--- src/rtl/load_store_unit.sv ---
// Memory stage: one req/ack data-memory transaction per request,
// load extract/extend, store lane replication, misalign/timeout flags.
module load_store_unit #(
   parameter int unsigned MEM_TIMEOUT = 255
) (
   input  logic        clk,
   input  logic        rst,
   input  logic        req_valid,
   output logic        req_ready,
   input  logic        req_store,
   input  logic [1:0]  req_size,
   input  logic        req_unsigned,
   input  logic [31:0] req_addr,
   input  logic [31:0] req_wdata,
   input  logic [4:0]  req_rd,
   output logic        mem_req,
   output logic        mem_we,
   output logic [31:0] mem_addr,
   output logic [3:0]  mem_be,
   output logic [31:0] mem_wdata,
   input  logic        mem_ack,
   input  logic [31:0] mem_rdata,
   output logic        resp_valid,
   output logic [4:0]  resp_rd,
   output logic [31:0] resp_data,
   output logic        resp_misaligned,
   output logic        resp_fault
);

   typedef enum logic [1:0] {IDLE, ACCESS, RESP} state_t;

   state_t      state;
   logic        ready_q;
   logic        st_q;
   logic        uns_q;
   logic [1:0]  size_q;
   logic [1:0]  lane_q;
   logic [4:0]  rd_q;
   logic [31:0] cnt;
   logic        misal;
   logic [3:0]  be_n;
   logic [31:0] wd_n;
   logic [7:0]  ld_b;
   logic [15:0] ld_h;
   logic [31:0] ld_val;
   logic        tmo;

   // ready is held in a flop but masked so it reads 0 while rst is high
   assign req_ready = ready_q & ~rst;

   always_comb begin
      misal = 1'b0;
      be_n  = 4'hf;
      wd_n  = req_wdata;
      unique case (req_size)
         2'b00: begin
            be_n = 4'b0001 << req_addr[1:0];
            wd_n = {4{req_wdata[7:0]}};
         end
         2'b01: begin
            misal = req_addr[0];
            be_n  = 4'b0011 << req_addr[1:0];
            wd_n  = {2{req_wdata[15:0]}};
         end
         default: misal = |req_addr[1:0];
      endcase
   end

   assign ld_b = mem_rdata[{lane_q, 3'b000} +: 8];
   assign ld_h = mem_rdata[{lane_q[1], 4'b0000} +: 16];

   always_comb begin
      unique case (size_q)
         2'b00:   ld_val = {{24{ld_b[7] & ~uns_q}}, ld_b};
         2'b01:   ld_val = {{16{ld_h[15] & ~uns_q}}, ld_h};
         default: ld_val = mem_rdata;
      endcase
   end

   assign tmo = (MEM_TIMEOUT != 32'd0) && (cnt + 32'd1 == MEM_TIMEOUT);

   always_ff @(posedge clk) begin
      if (rst) begin
         state           <= IDLE;
         ready_q         <= 1'b1;
         st_q            <= 1'b0;
         uns_q           <= 1'b0;
         size_q          <= 2'b00;
         lane_q          <= 2'b00;
         rd_q            <= 5'd0;
         cnt             <= 32'd0;
         mem_req         <= 1'b0;
         mem_we          <= 1'b0;
         mem_addr        <= 32'd0;
         mem_be          <= 4'd0;
         mem_wdata       <= 32'd0;
         resp_valid      <= 1'b0;
         resp_rd         <= 5'd0;
         resp_data       <= 32'd0;
         resp_misaligned <= 1'b0;
         resp_fault      <= 1'b0;
      end else begin
         resp_valid      <= 1'b0;
         resp_rd         <= 5'd0;
         resp_data       <= 32'd0;
         resp_misaligned <= 1'b0;
         resp_fault      <= 1'b0;
         unique case (state)
            IDLE: begin
               if (req_valid && req_ready) begin
                  ready_q <= 1'b0;
                  st_q    <= req_store;
                  uns_q   <= req_unsigned;
                  size_q  <= req_size;
                  lane_q  <= req_addr[1:0];
                  rd_q    <= req_rd;
                  if (misal) begin
                     state           <= RESP;
                     resp_valid      <= 1'b1;
                     resp_misaligned <= 1'b1;
                  end else begin
                     state     <= ACCESS;
                     cnt       <= 32'd0;
                     mem_req   <= 1'b1;
                     mem_we    <= req_store;
                     mem_addr  <= {req_addr[31:2], 2'b00};
                     mem_be    <= be_n;
                     mem_wdata <= wd_n;
                  end
               end
            end
            ACCESS: begin
               // ack takes priority over a timeout on the same edge
               if (mem_ack || tmo) begin
                  state      <= RESP;
                  resp_valid <= 1'b1;
                  mem_req    <= 1'b0;
                  mem_we     <= 1'b0;
                  mem_addr   <= 32'd0;
                  mem_be     <= 4'd0;
                  mem_wdata  <= 32'd0;
                  if (mem_ack) begin
                     if (!st_q) begin
                        resp_rd   <= rd_q;
                        resp_data <= ld_val;
                     end
                  end else begin
                     resp_fault <= 1'b1;
                  end
               end else begin
                  cnt <= cnt + 32'd1;
               end
            end
            RESP: begin
               state   <= IDLE;
               ready_q <= 1'b1;
            end
            default: state <= IDLE;
         endcase
      end
   end

endmodule

--- config.mk ---
export PLATFORM = ihp-sg13g2
export DESIGN_NAME = load_store_unit
export DESIGN_NICKNAME = d
export VERILOG_FILES = /design/src/rtl/load_store_unit.sv
export SDC_FILE = /design/constraint.sdc
export NUM_CORES = 1
export LEC_CHECK = 0
export BUFFER_PORTS_ARGS = -buffer_cell sg13g2_buf_1
export CORE_ASPECT_RATIO = 1.75
export CORE_MARGIN = 20
export CORE_UTILIZATION = 48
export CTS_BUF_LIST = sg13g2_buf_4
export DETAILED_ROUTE_END_ITERATION = 8
export PLACE_DENSITY_LB_ADDON = 0.12
export REMOVE_ABC_BUFFERS = 1
export SLEW_MARGIN = 20
export SYNTH_ARGS = -nofsm -noshare
export SYNTH_HDL_FRONTEND = slang
export SYNTH_SLANG_ARGS = --single-unit
--- constraint.sdc ---
create_clock -name clk -period 2.4 [get_ports clk]
set_clock_uncertainty 0.1 [all_clocks]
set_input_delay 0.12 -clock clk [delete_from_list [all_inputs] [get_ports clk]]
set_output_delay 0.12 -clock clk [all_outputs]
set_load 0.03 [all_outputs]
==> impl_metrics.tcl, run 1 <==
set metrics [dict create \
    run_status "complete, but fails checks" \
    violations "max-fanout violations" \
    clk_path_buf_depth 3 \
    dpl.cell_count 1217 \
    grt_start_max_net_pins 17 \
    reg2regPathDepth 10 \
    crit_slowest_cell "and4_1" \
    dr.pass1.iters 5 \
    synth_area_per_cell_um2 16.6 \
    vias 7674 \
    overflow 0 \
    min_period_ns 2.21 \
    path_clk_slew_ns 0.04 \
    cp_max_fo 8 \
    die_area_mm2 0.0450 \
    synth_area_mm2 0.0140 \
    drive_above_1_share 0.0382 \
    hold_path.startpoint "req_size[0]" \
    dp.final_hpwl_um 25600 \
    start_util 0.489 \
    arrival_ns 2.36 \
    wirelength_um 35000 \
    ctsResizeCount 0 \
    setup_tns_ns 0 \
    fp-row-count 59 \
    grt_pass1_wl_um 52800 \
    powerDensity_mw_per_mm2 291 \
    criticalPathCategory "flop to flop" \
    final_area_mm2 0.0191 \
    port_buffers 217 \
    finalSetupViolations 0 \
    hold_viol_final 0 \
    period_share 0.921 \
    cts_root_buf "buf_4" \
    yosysSeqAreaShare 0.538 \
    r2r_start "cnt[2]$_SDFFE_PP0P_" \
    cts_buffers 49 \
    ir_drop_uv 5870 \
    post_layout_nonfiller_instances 1389 \
    crit_path_frequent_cell "and4_1" \
    fmax_ghz 0.452 \
    dpl-instance-area_mm2 0.0164 \
    ant_nets 0 \
    io_pins 220 \
    hold_class "primary input to flop" \
    htreeDepth 5 \
    grt_pass1_vias 7493 \
    die_height_um 266 \
    nWellTaps 0 \
    core_mm2 0.0287 \
    power_leakage_nw 712 \
    clock-sinks 154 \
    drt_iter0_markers 485 \
    rsz0062_at_grt "no" \
    synth_area_leaders "dfrbpq_1 54%, nand2_1 6.8%, a21oi_1 5.8%, a21o_1 5.0%, o21ai_1 4.7%" \
    ys_ff_latch 154 \
    maxSlewViolCount 0 \
    synth_top_cell_by_area "dfrbpq_1" \
    n_antenna_cell 0 \
    timing.critical_path.buf_inv 3 \
    ys_types 33 \
    num-fill-cells 1395 \
    whs_path_depth 6 \
    grt_usage 0.104 \
    path_cells "and4_1 -> and4_1 -> buf_1 -> nand3_1 -> o21ai_1 -> and4_1 -> a21o_1 -> buf_8 -> buf_1 -> o21ai_1" \
    critical-path-top-delay-family "simple AND/OR/NAND/NOR gates" \
    slew_headroom 0.838 \
    yosysWarnings 1 \
    drc_errors 0 \
    avgViaCountPerCell 5.52 \
    worstSetupPathDepth 10 \
    synth_top_area_frac 0.538 \
    timing.rr.end "mem_wdata[3]$_SDFFE_PP0P_" \
    syn-instance-count 844 \
    rrSetupSlack_ns 0.19 \
    drv_fanout 1 \
    area_growth_pct 36.2 \
    cp-end-kind "flop" \
    finalHoldWorstSlack_ns 0.116 \
    max-cap-violations 0 \
    finish.utilization 0.666 \
    max_stage_delay_ns 0.24 \
    die_w_um 169 \
    antenna_found_initial 0 \
    fin_nets 1494 \
    wl_per_cell_um 25.2 \
    hold_path_end "mem_wdata[26]$_SDFFE_PP0P_" \
    worstPathRequired_ns 2.55 \
    gp_congestion 0.577 \
    start_kind "flop" \
    tightest_slew_ns 0.406 \
    clock_latency_ns 0.38 \
    cts_tree "done" \
]
## how the worst max path moves through the flow
stage	start	endpoint	slack [ns]
2_1_floorplan	cnt[9]$_SDFFE_PP0P_	cnt[23]$_SDFFE_PP0P_	0.29
6_report	cnt[2]$_SDFFE_PP0P_	mem_wdata[3]$_SDFFE_PP0P_	0.19
3_3_place_gp	cnt[2]$_SDFFE_PP0P_	mem_addr[20]$_SDFFE_PP0P_	0.24
5_1_grt	cnt[2]$_SDFFE_PP0P_	mem_addr[31]$_SDFFE_PP0P_	0.03
3_5_place_dp	cnt[2]$_SDFFE_PP0P_	mem_addr[20]$_SDFFE_PP0P_	0.21
4_1_cts	cnt[2]$_SDFFE_PP0P_	mem_addr[20]$_SDFFE_PP0P_	0.20
## power by group
group / internal [mW] / switching (mW)
Clock: 0.753 / 0.663
Combinational: 0.238 / 0.315
Sequential: 3.56 / 0.0248
## sequential cells by signal (all words and copies together) (netlist names), 2 cells and up
signal     cells
state          2
resp_data     32
cnt           32
mem_wdata     32
rd_q           5
lane_q         2
size_q         2
mem_addr      30
resp_rd        5
mem_be         4
## area by class of cell
type	instances	area, um^2	share of cell area
Timing Repair Buffer	405	4020	0.210
Inverter	58	316	0.0165
Sequential cell	154	7540	0.395
Clock buffer	49	711	0.0372
Clock inverter	6	32.7	0.00171
Multi-Input combinational cell	561	5340	0.280
Tie cell	156	1130	0.0593
## cells in the final DEF (no fill, tap or decap)
master,n
dlygate4sd3_1,117
a22oi_1,8
nand3_1,18
and2_1,15
nand2_2,1
xnor2_1,2
nor2b_1,17
buf_8,1
nor3_1,16
buf_1,286
a221oi_1,15
buf_4,49
or3_1,4
tiehi,154
nand2b_1,6
and3_1,7
inv_1,64
dfrbpq_1,154
a21oi_1,90
or2_1,5
nand4_1,14
a21o_1,55
a21oi_2,1
tielo,2
or4_1,3
o21ai_1,72
nand3b_1,3
xor2_1,3
buf_2,1
nand2_1,132
nor2_1,46
nor4_1,8
and4_1,12
mux2_1,8
## metrics by stage
step | power (mW) | setup slack, ns
floorplan | 3.86 | 0.287
global placement | 4.05 | 0.237
detailed placement | 4.05 | 0.211
CTS | 5.57 | 0.195
global route | 5.75 | 0.0293
finish | 5.56 | 0.189
## synthesized netlist by cell type
library cell,n
nand3b_1,3
nand2_1,132
buf_8,14
nand2_2,1
a21o_1,55
buf_1,40
mux2_1,8
nand3_1,18
a221oi_1,15
xnor2_1,2
dfrbpq_1,154
nor2_1,46
and4_1,12
buf_4,9
nor2b_1,17
or3_1,4
or4_1,3
a21oi_2,1
nor3_1,16
and2_1,15
inv_1,58
or2_1,5
nand4_1,14
xor2_1,3
nand2b_1,6
and3_1,7
nor4_1,8
tielo,1
o21ai_1,72
buf_2,6
tiehi,1
a21oi_1,90
a22oi_1,8
## cell families after synthesis
family          count (synthesis)  synth area share
simple gates                  307             0.188
compound gates                241             0.177
flops                         154             0.538
buf+inv                       127            0.0800
mux                             8            0.0104
xor+xnor                        5           0.00518
other cells                     2           0.00104
## worst min-delay path: cells and delay by family
kind | cells | cell delay [ns]
buffers and inverters | 1 | 0.14
AND/OR/NAND/NOR | 2 | 0.11
AO/OA/AOI/OAI | 3 | 0.21
## metal layers
metal | part of all wire | global-route usage | vias up | routed length [um]
Metal1 | - | - | 3919 | -
Metal2 | 0.54 | 0.288 | 3501 | 19000
Metal3 | 0.41 | 0.144 | 252 | 14400
Metal4 | 0.046 | 0 | 2 | 1610
Metal5 | 0.000086 | 0 | - | 3
## what timing repair did
action	in CTS	in global routing
hold buffers	117	0
setup buffers	0	0
endpoints found under the hold margin	115	0
(Power assumes the default switching activity.)
==> run 2: changes to the inputs <==
--- a/config.mk
+++ b/config.mk
@@ -6,9 +6,11 @@
 export NUM_CORES = 1
 export LEC_CHECK = 0
 export BUFFER_PORTS_ARGS = -buffer_cell sg13g2_buf_1
+export CELL_PAD_IN_SITES_DETAIL_PLACEMENT = 0
+export CELL_PAD_IN_SITES_GLOBAL_PLACEMENT = 2
 export CORE_ASPECT_RATIO = 1.75
 export CORE_MARGIN = 20
-export CORE_UTILIZATION = 48
+export CORE_UTILIZATION = 35
 export CTS_BUF_LIST = sg13g2_buf_4
 export DETAILED_ROUTE_END_ITERATION = 8
 export PLACE_DENSITY_LB_ADDON = 0.12
==> run 2 against run 1 <==
  * Combinational power increased by 1%
  * First-iteration DRC count shrank 28%
  * Highest routed layer is now Metal4
  * Clock power barely moved
  * Routed wire length rose by 4.6%
  * The run still ends with max-fanout violations unresolved
  * Critical path depth unchanged
  * Non-clock buffer count is 8 higher
  * Global-route usage fell by 2.0 points
  * Flip-flop and latch count stayed put
  * Sequential power barely moved
  * Cell count increased by 0.58%
==> impl_metrics.tcl, run 2 (synthesis gave the netlist of run 1 again) <==
set metrics [dict create \
    power_leakage_nw 1340 \
    crit_slowest_cell "dfrbpq_1" \
    hold_viol_final 0 \
    crit_path_frequent_cell "and4_1" \
    slew_headroom 0.859 \
    drc_errors 0 \
    cp-end-kind "flop" \
    finalSetupViolations 0 \
    post_layout_nonfiller_instances 1397 \
    finish.utilization 0.489 \
    antenna_found_initial 0 \
    fin_nets 1502 \
    final_area_mm2 0.0192 \
    dpl-instance-area_mm2 0.0165 \
    finalPower_mw 5.57 \
    die_w_um 191 \
    top_regs "cnt: 32 flops, mem_wdata: 32 flops, resp_data: 32 flops" \
    hold_class "primary input to flop" \
    dr.pass1.iters 5 \
    core_mm2 0.0393 \
    nWellTaps 0 \
    criticalPathCategory "flop to flop" \
    layout_common_cells "283 x buf_1, 154 x dfrbpq_1, 154 x tiehi, 132 x nand2_1, 122 x dlygate4sd3_1" \
    setup_tns_ns 0 \
    worstPathRequired_ns 2.58 \
    avgViaCountPerCell 5.28 \
    drive_above_1_share 0.0422 \
    ant_nets 0 \
    run_status "complete, but fails checks" \
    preCtsSetupSlack_ns 0.200 \
    powerDensity_mw_per_mm2 290 \
    maxSlewViolCount 0 \
    area_growth_pct 37.2 \
    overflow 0 \
    wirelength_um 36600 \
    tightest_slew_ns 0.354 \
    port_buffers 217 \
    drt_iter0_markers 351 \
    wl_per_cell_um 26.2 \
    arrival_ns 2.39 \
    critical-path-top-delay-family "simple AND/OR/NAND/NOR gates" \
    htreeDepth 5 \
    max_stage_delay_ns 0.26 \
    die_height_um 305 \
    dp.final_hpwl_um 28300 \
    die_area_mm2 0.0583 \
    fmax_ghz 0.452 \
    clock-sinks 154 \
    finalHoldWorstSlack_ns 0.0842 \
    grt_pass1_wl_um 54500 \
    violations "max-fanout violations" \
    cts_root_buf "buf_4" \
    final_common_cell "buf_1" \
    io_pins 220 \
    grt_start_max_net_pins 17 \
    rrSetupSlack_ns 0.19 \
    path_clk_slew_ns 0.04 \
    rsz0062_at_grt "no" \
    min_period_ns 2.21 \
    gp_congestion 0.571 \
    fp-row-count 69 \
    clock_latency_ns 0.41 \
    vias 7374 \
    start_kind "flop" \
    timing.critical_path.buf_inv 3 \
    grt_usage 0.0836 \
    ir_drop_uv 4650 \
    clk_path_buf_depth 3 \
    dpl.cell_count 1220 \
    start_util 0.357 \
    drv_fanout 1 \
    n_antenna_cell 0 \
    cts_buffers 49 \
    path_cells "and4_1 -> and4_1 -> buf_1 -> nand3_1 -> o21ai_1 -> and4_1 -> a21o_1 -> buf_8 -> buf_1 -> o21ai_1" \
    setup_ws_ns 0.189 \
    grt_pass1_vias 7560 \
    cp_max_fo 8 \
    period_share 0.921 \
    cts_tree "done" \
    max-cap-violations 0 \
]
run 2: routing by layer:
| metal | GRT usage | routed length [um] | vias to the layer above |
|---|---|---|---|
| Metal1 | - | - | 3937 |
| Metal2 | 0.224 | 20400 | 3305 |
| Metal3 | 0.121 | 15400 | 132 |
| Metal4 | 0.00137 | 806 | 0 |
| Metal5 | 0 | 0 | - |
run 2: tightest hold or removal path: cells and delay by family:
kind,cells,cell delay (ns)
compound gates,2,0.17
buf+inv,1,0.09
simple gates,2,0.17
run 2: what timing repair did:
action	CTS	global route
gates resized for setup	0	0
setup buffers	0	0
hold buffers	122	0
endpoints found under the hold margin	114	0
run 2: final timing paths:
| path | from | to | cells past startpoint |
|---|---|---|---|
| hold / removal | req_size[0] | mem_wdata[8]$_SDFFE_PP0P_ | 5 |
| setup reg to reg | cnt[9]$_SDFFE_PP0P_ | mem_addr[9]$_SDFFE_PP0P_ | 10 |
| setup / recovery | cnt[9]$_SDFFE_PP0P_ | mem_addr[9]$_SDFFE_PP0P_ | 10 |
| hold reg to reg | rd_q[1]$_SDFFE_PP0P_ | resp_rd[1]$_SDFF_PP0_ | 1 |
run 2: final cells by class:
type | instances | area (um^2)
multi-input combinational | 561 | 5340
clock buffer | 49 | 711
timing repair buffer | 413 | 4150
tie | 156 | 1130
sequential | 154 | 7540
inverter | 58 | 316
fill | 2390 | 20100
clock inverter | 6 | 32.7
run 2: where the power goes:
part	internal, mW	switching [mW]	total (mW)
registers	3.56	0.0241	3.59
clock network	0.753	0.671	1.43
logic	0.243	0.317	0.560
==> run 3: changes to the inputs <==
--- a/config.mk
+++ b/config.mk
@@ -9,7 +9,6 @@
 export CELL_PAD_IN_SITES_DETAIL_PLACEMENT = 0
 export CELL_PAD_IN_SITES_GLOBAL_PLACEMENT = 2
 export CORE_ASPECT_RATIO = 1.75
-export CORE_MARGIN = 20
 export CORE_UTILIZATION = 35
 export CTS_BUF_LIST = sg13g2_buf_4
 export DETAILED_ROUTE_END_ITERATION = 8
==> run 3 against run 2 <==
  * The run still ends with max-fanout violations unresolved
  * Clock power about the same
  * Count of clock-buffer cells in the layout unchanged
  * Cell count down 0.14%
  * Design area down 0.24%
  * Via count down 0.22%
  * First-iteration DRC count up 22%
  * Combinational power down 1%
  * Sequential power about the same
  * Setup slack better by 0.033 ns
  * Critical path type unchanged
==> impl_metrics.tcl, run 3 (synthesis gave the netlist of run 1 again) <==
set metrics [dict create \
    dr_wl_metal4_um 1310 \
    ctsResizeCount 0 \
    final_common_cell "buf_1" \
    hold_viol_final 0 \
    nWellTaps 0 \
    ir_drop_uv 5330 \
    drt_iter0_markers 428 \
    wirelength_um 35400 \
    dpl-instance-area_mm2 0.0165 \
    rsz0062_at_grt "no" \
    overflow 0 \
    setup_tns_ns 0 \
    power_leakage_nw 1340 \
    die_area_mm2 0.0558 \
    top_regs "cnt: 32 flops, mem_wdata: 32 flops, resp_data: 32 flops" \
    wl_per_cell_um 25.4 \
    cts_buffers 49 \
    period_share 0.907 \
    dp.final_hpwl_um 27700 \
    metal3_length_um 14800 \
    clock-sinks 154 \
    die_height_um 300 \
    reg2regPathDepth 9 \
    criticalPathCategory "flop to flop" \
    run_status "complete, but fails checks" \
    grt_pass1_vias 7533 \
    path_clk_slew_ns 0.04 \
    max-cap-violations 0 \
    maxSlewViolCount 0 \
    hold_path.startpoint "req_size[0]" \
    cts_root_buf "buf_4" \
    io_pins 220 \
    final_area_mm2 0.0192 \
    finish.utilization 0.488 \
    dpl.cell_count 1219 \
    worstPathRequired_ns 2.58 \
    powerDensity_mw_per_mm2 290 \
    gp_congestion 0.491 \
    crit_start "cnt[3]$_SDFFE_PP0P_" \
    fp-row-count 69 \
    drc_errors 0 \
    avgViaCountPerCell 5.27 \
    core_mm2 0.0393 \
    arrival_ns 2.36 \
    hold_class "primary input to flop" \
    drive_above_1_share 0.0409 \
    antenna_found_initial 0 \
    fmax_ghz 0.459 \
    post_layout_nonfiller_instances 1395 \
    clk_path_buf_depth 3 \
    die_w_um 186 \
    start_util 0.357 \
    drv_fanout 1 \
    fin_nets 1500 \
    min_period_ns 2.18 \
    cp-end-kind "flop" \
    clock_latency_ns 0.40 \
    whs_path_depth 4 \
    finalPower_mw 5.56 \
    cts_setup_buffers 0 \
    finalSetupViolations 0 \
    area_growth_pct 36.8 \
    grt_usage 0.0840 \
    slew_headroom 0.866 \
    cts_tree "done" \
    r2r_start "cnt[3]$_SDFFE_PP0P_" \
    ant_nets 0 \
    cp_max_fo 8 \
    grt_start_max_net_pins 17 \
    layout_common_cells "284 x buf_1, 154 x dfrbpq_1, 154 x tiehi, 132 x nand2_1, 121 x dlygate4sd3_1" \
    ctsHoldBuffers 121 \
    dr.pass1.iters 5 \
    wl_metal2_um 19300 \
    grt_pass1_wl_um 52700 \
    port_buffers 217 \
    vias 7358 \
    htreeDepth 5 \
    start_kind "flop" \
    n_antenna_cell 0 \
    violations "max-fanout violations" \
    tightest_slew_ns 0.337 \
]
[run 3: changes by cell type in the layout (fill, tap and decap cells not counted)]
cell / previous run / this run
buf_1: 283 / 284
buf_4: 50 / 49
buf_8: 2 / 1
dlygate4sd3_1: 122 / 121
[run 3: per-stage QoR]
step	setup slack [ns]	hold WS, ns
3_3_place_gp	0.327	0.162
2_1_floorplan	0.287	0.0727
5_1_grt	0.0103	0.0125
4_1_cts	0.237	0.000572
6_report	0.222	0.0213
3_5_place_dp	0.254	0.162
[run 3: area by class of cell]
cell class                      instances  area (um^2)
Timing Repair Buffer                  411         4110
Inverter                               58          316
Sequential cell                       154         7540
Multi-Input combinational cell        561         5340
Clock buffer                           49          711
Clock inverter                          6         32.7
Tie cell                              156         1130
Fill cell                            2418        20100
[run 3: path summary, 6_finish.rpt]
kind	to	slack [ns]
min reg2reg	resp_rd[4]$_SDFF_PP0_	0.18
max reg2reg	cnt[1]$_SDFFE_PP0P_	0.22
max	cnt[1]$_SDFFE_PP0P_	0.22
min	size_q[0]$_SDFFE_PP0P_	0.02
[run 3: worst max-delay path, stage by stage (launching register included)]
cell,delay (ns)
dfrbpq_1,0.22
and4_1,0.25
and4_1,0.24
nand3_1,0.22
a221oi_1,0.33
a21o_1,0.29
buf_2,0.17
buf_1,0.11
a21oi_1,0.04
o21ai_1,0.08
[run 3: per-layer routing]
metal | share of wire | global-route usage | up-vias
Metal1 | - | - | 3933
Metal4 | 0.037 | 0.00444 | 3
Metal5 | 0.00079 | 0 | -
Metal2 | 0.54 | 0.215 | 3268
Metal3 | 0.42 | 0.125 | 154
[run 3: where the power goes]
part | switching, mW | internal (mW) | total [mW]
Clock | 0.659 | 0.753 | 1.41
Combinational | 0.315 | 0.238 | 0.552
Sequential | 0.0255 | 3.56 | 3.59
Total | 0.999 | 4.56 | 5.56
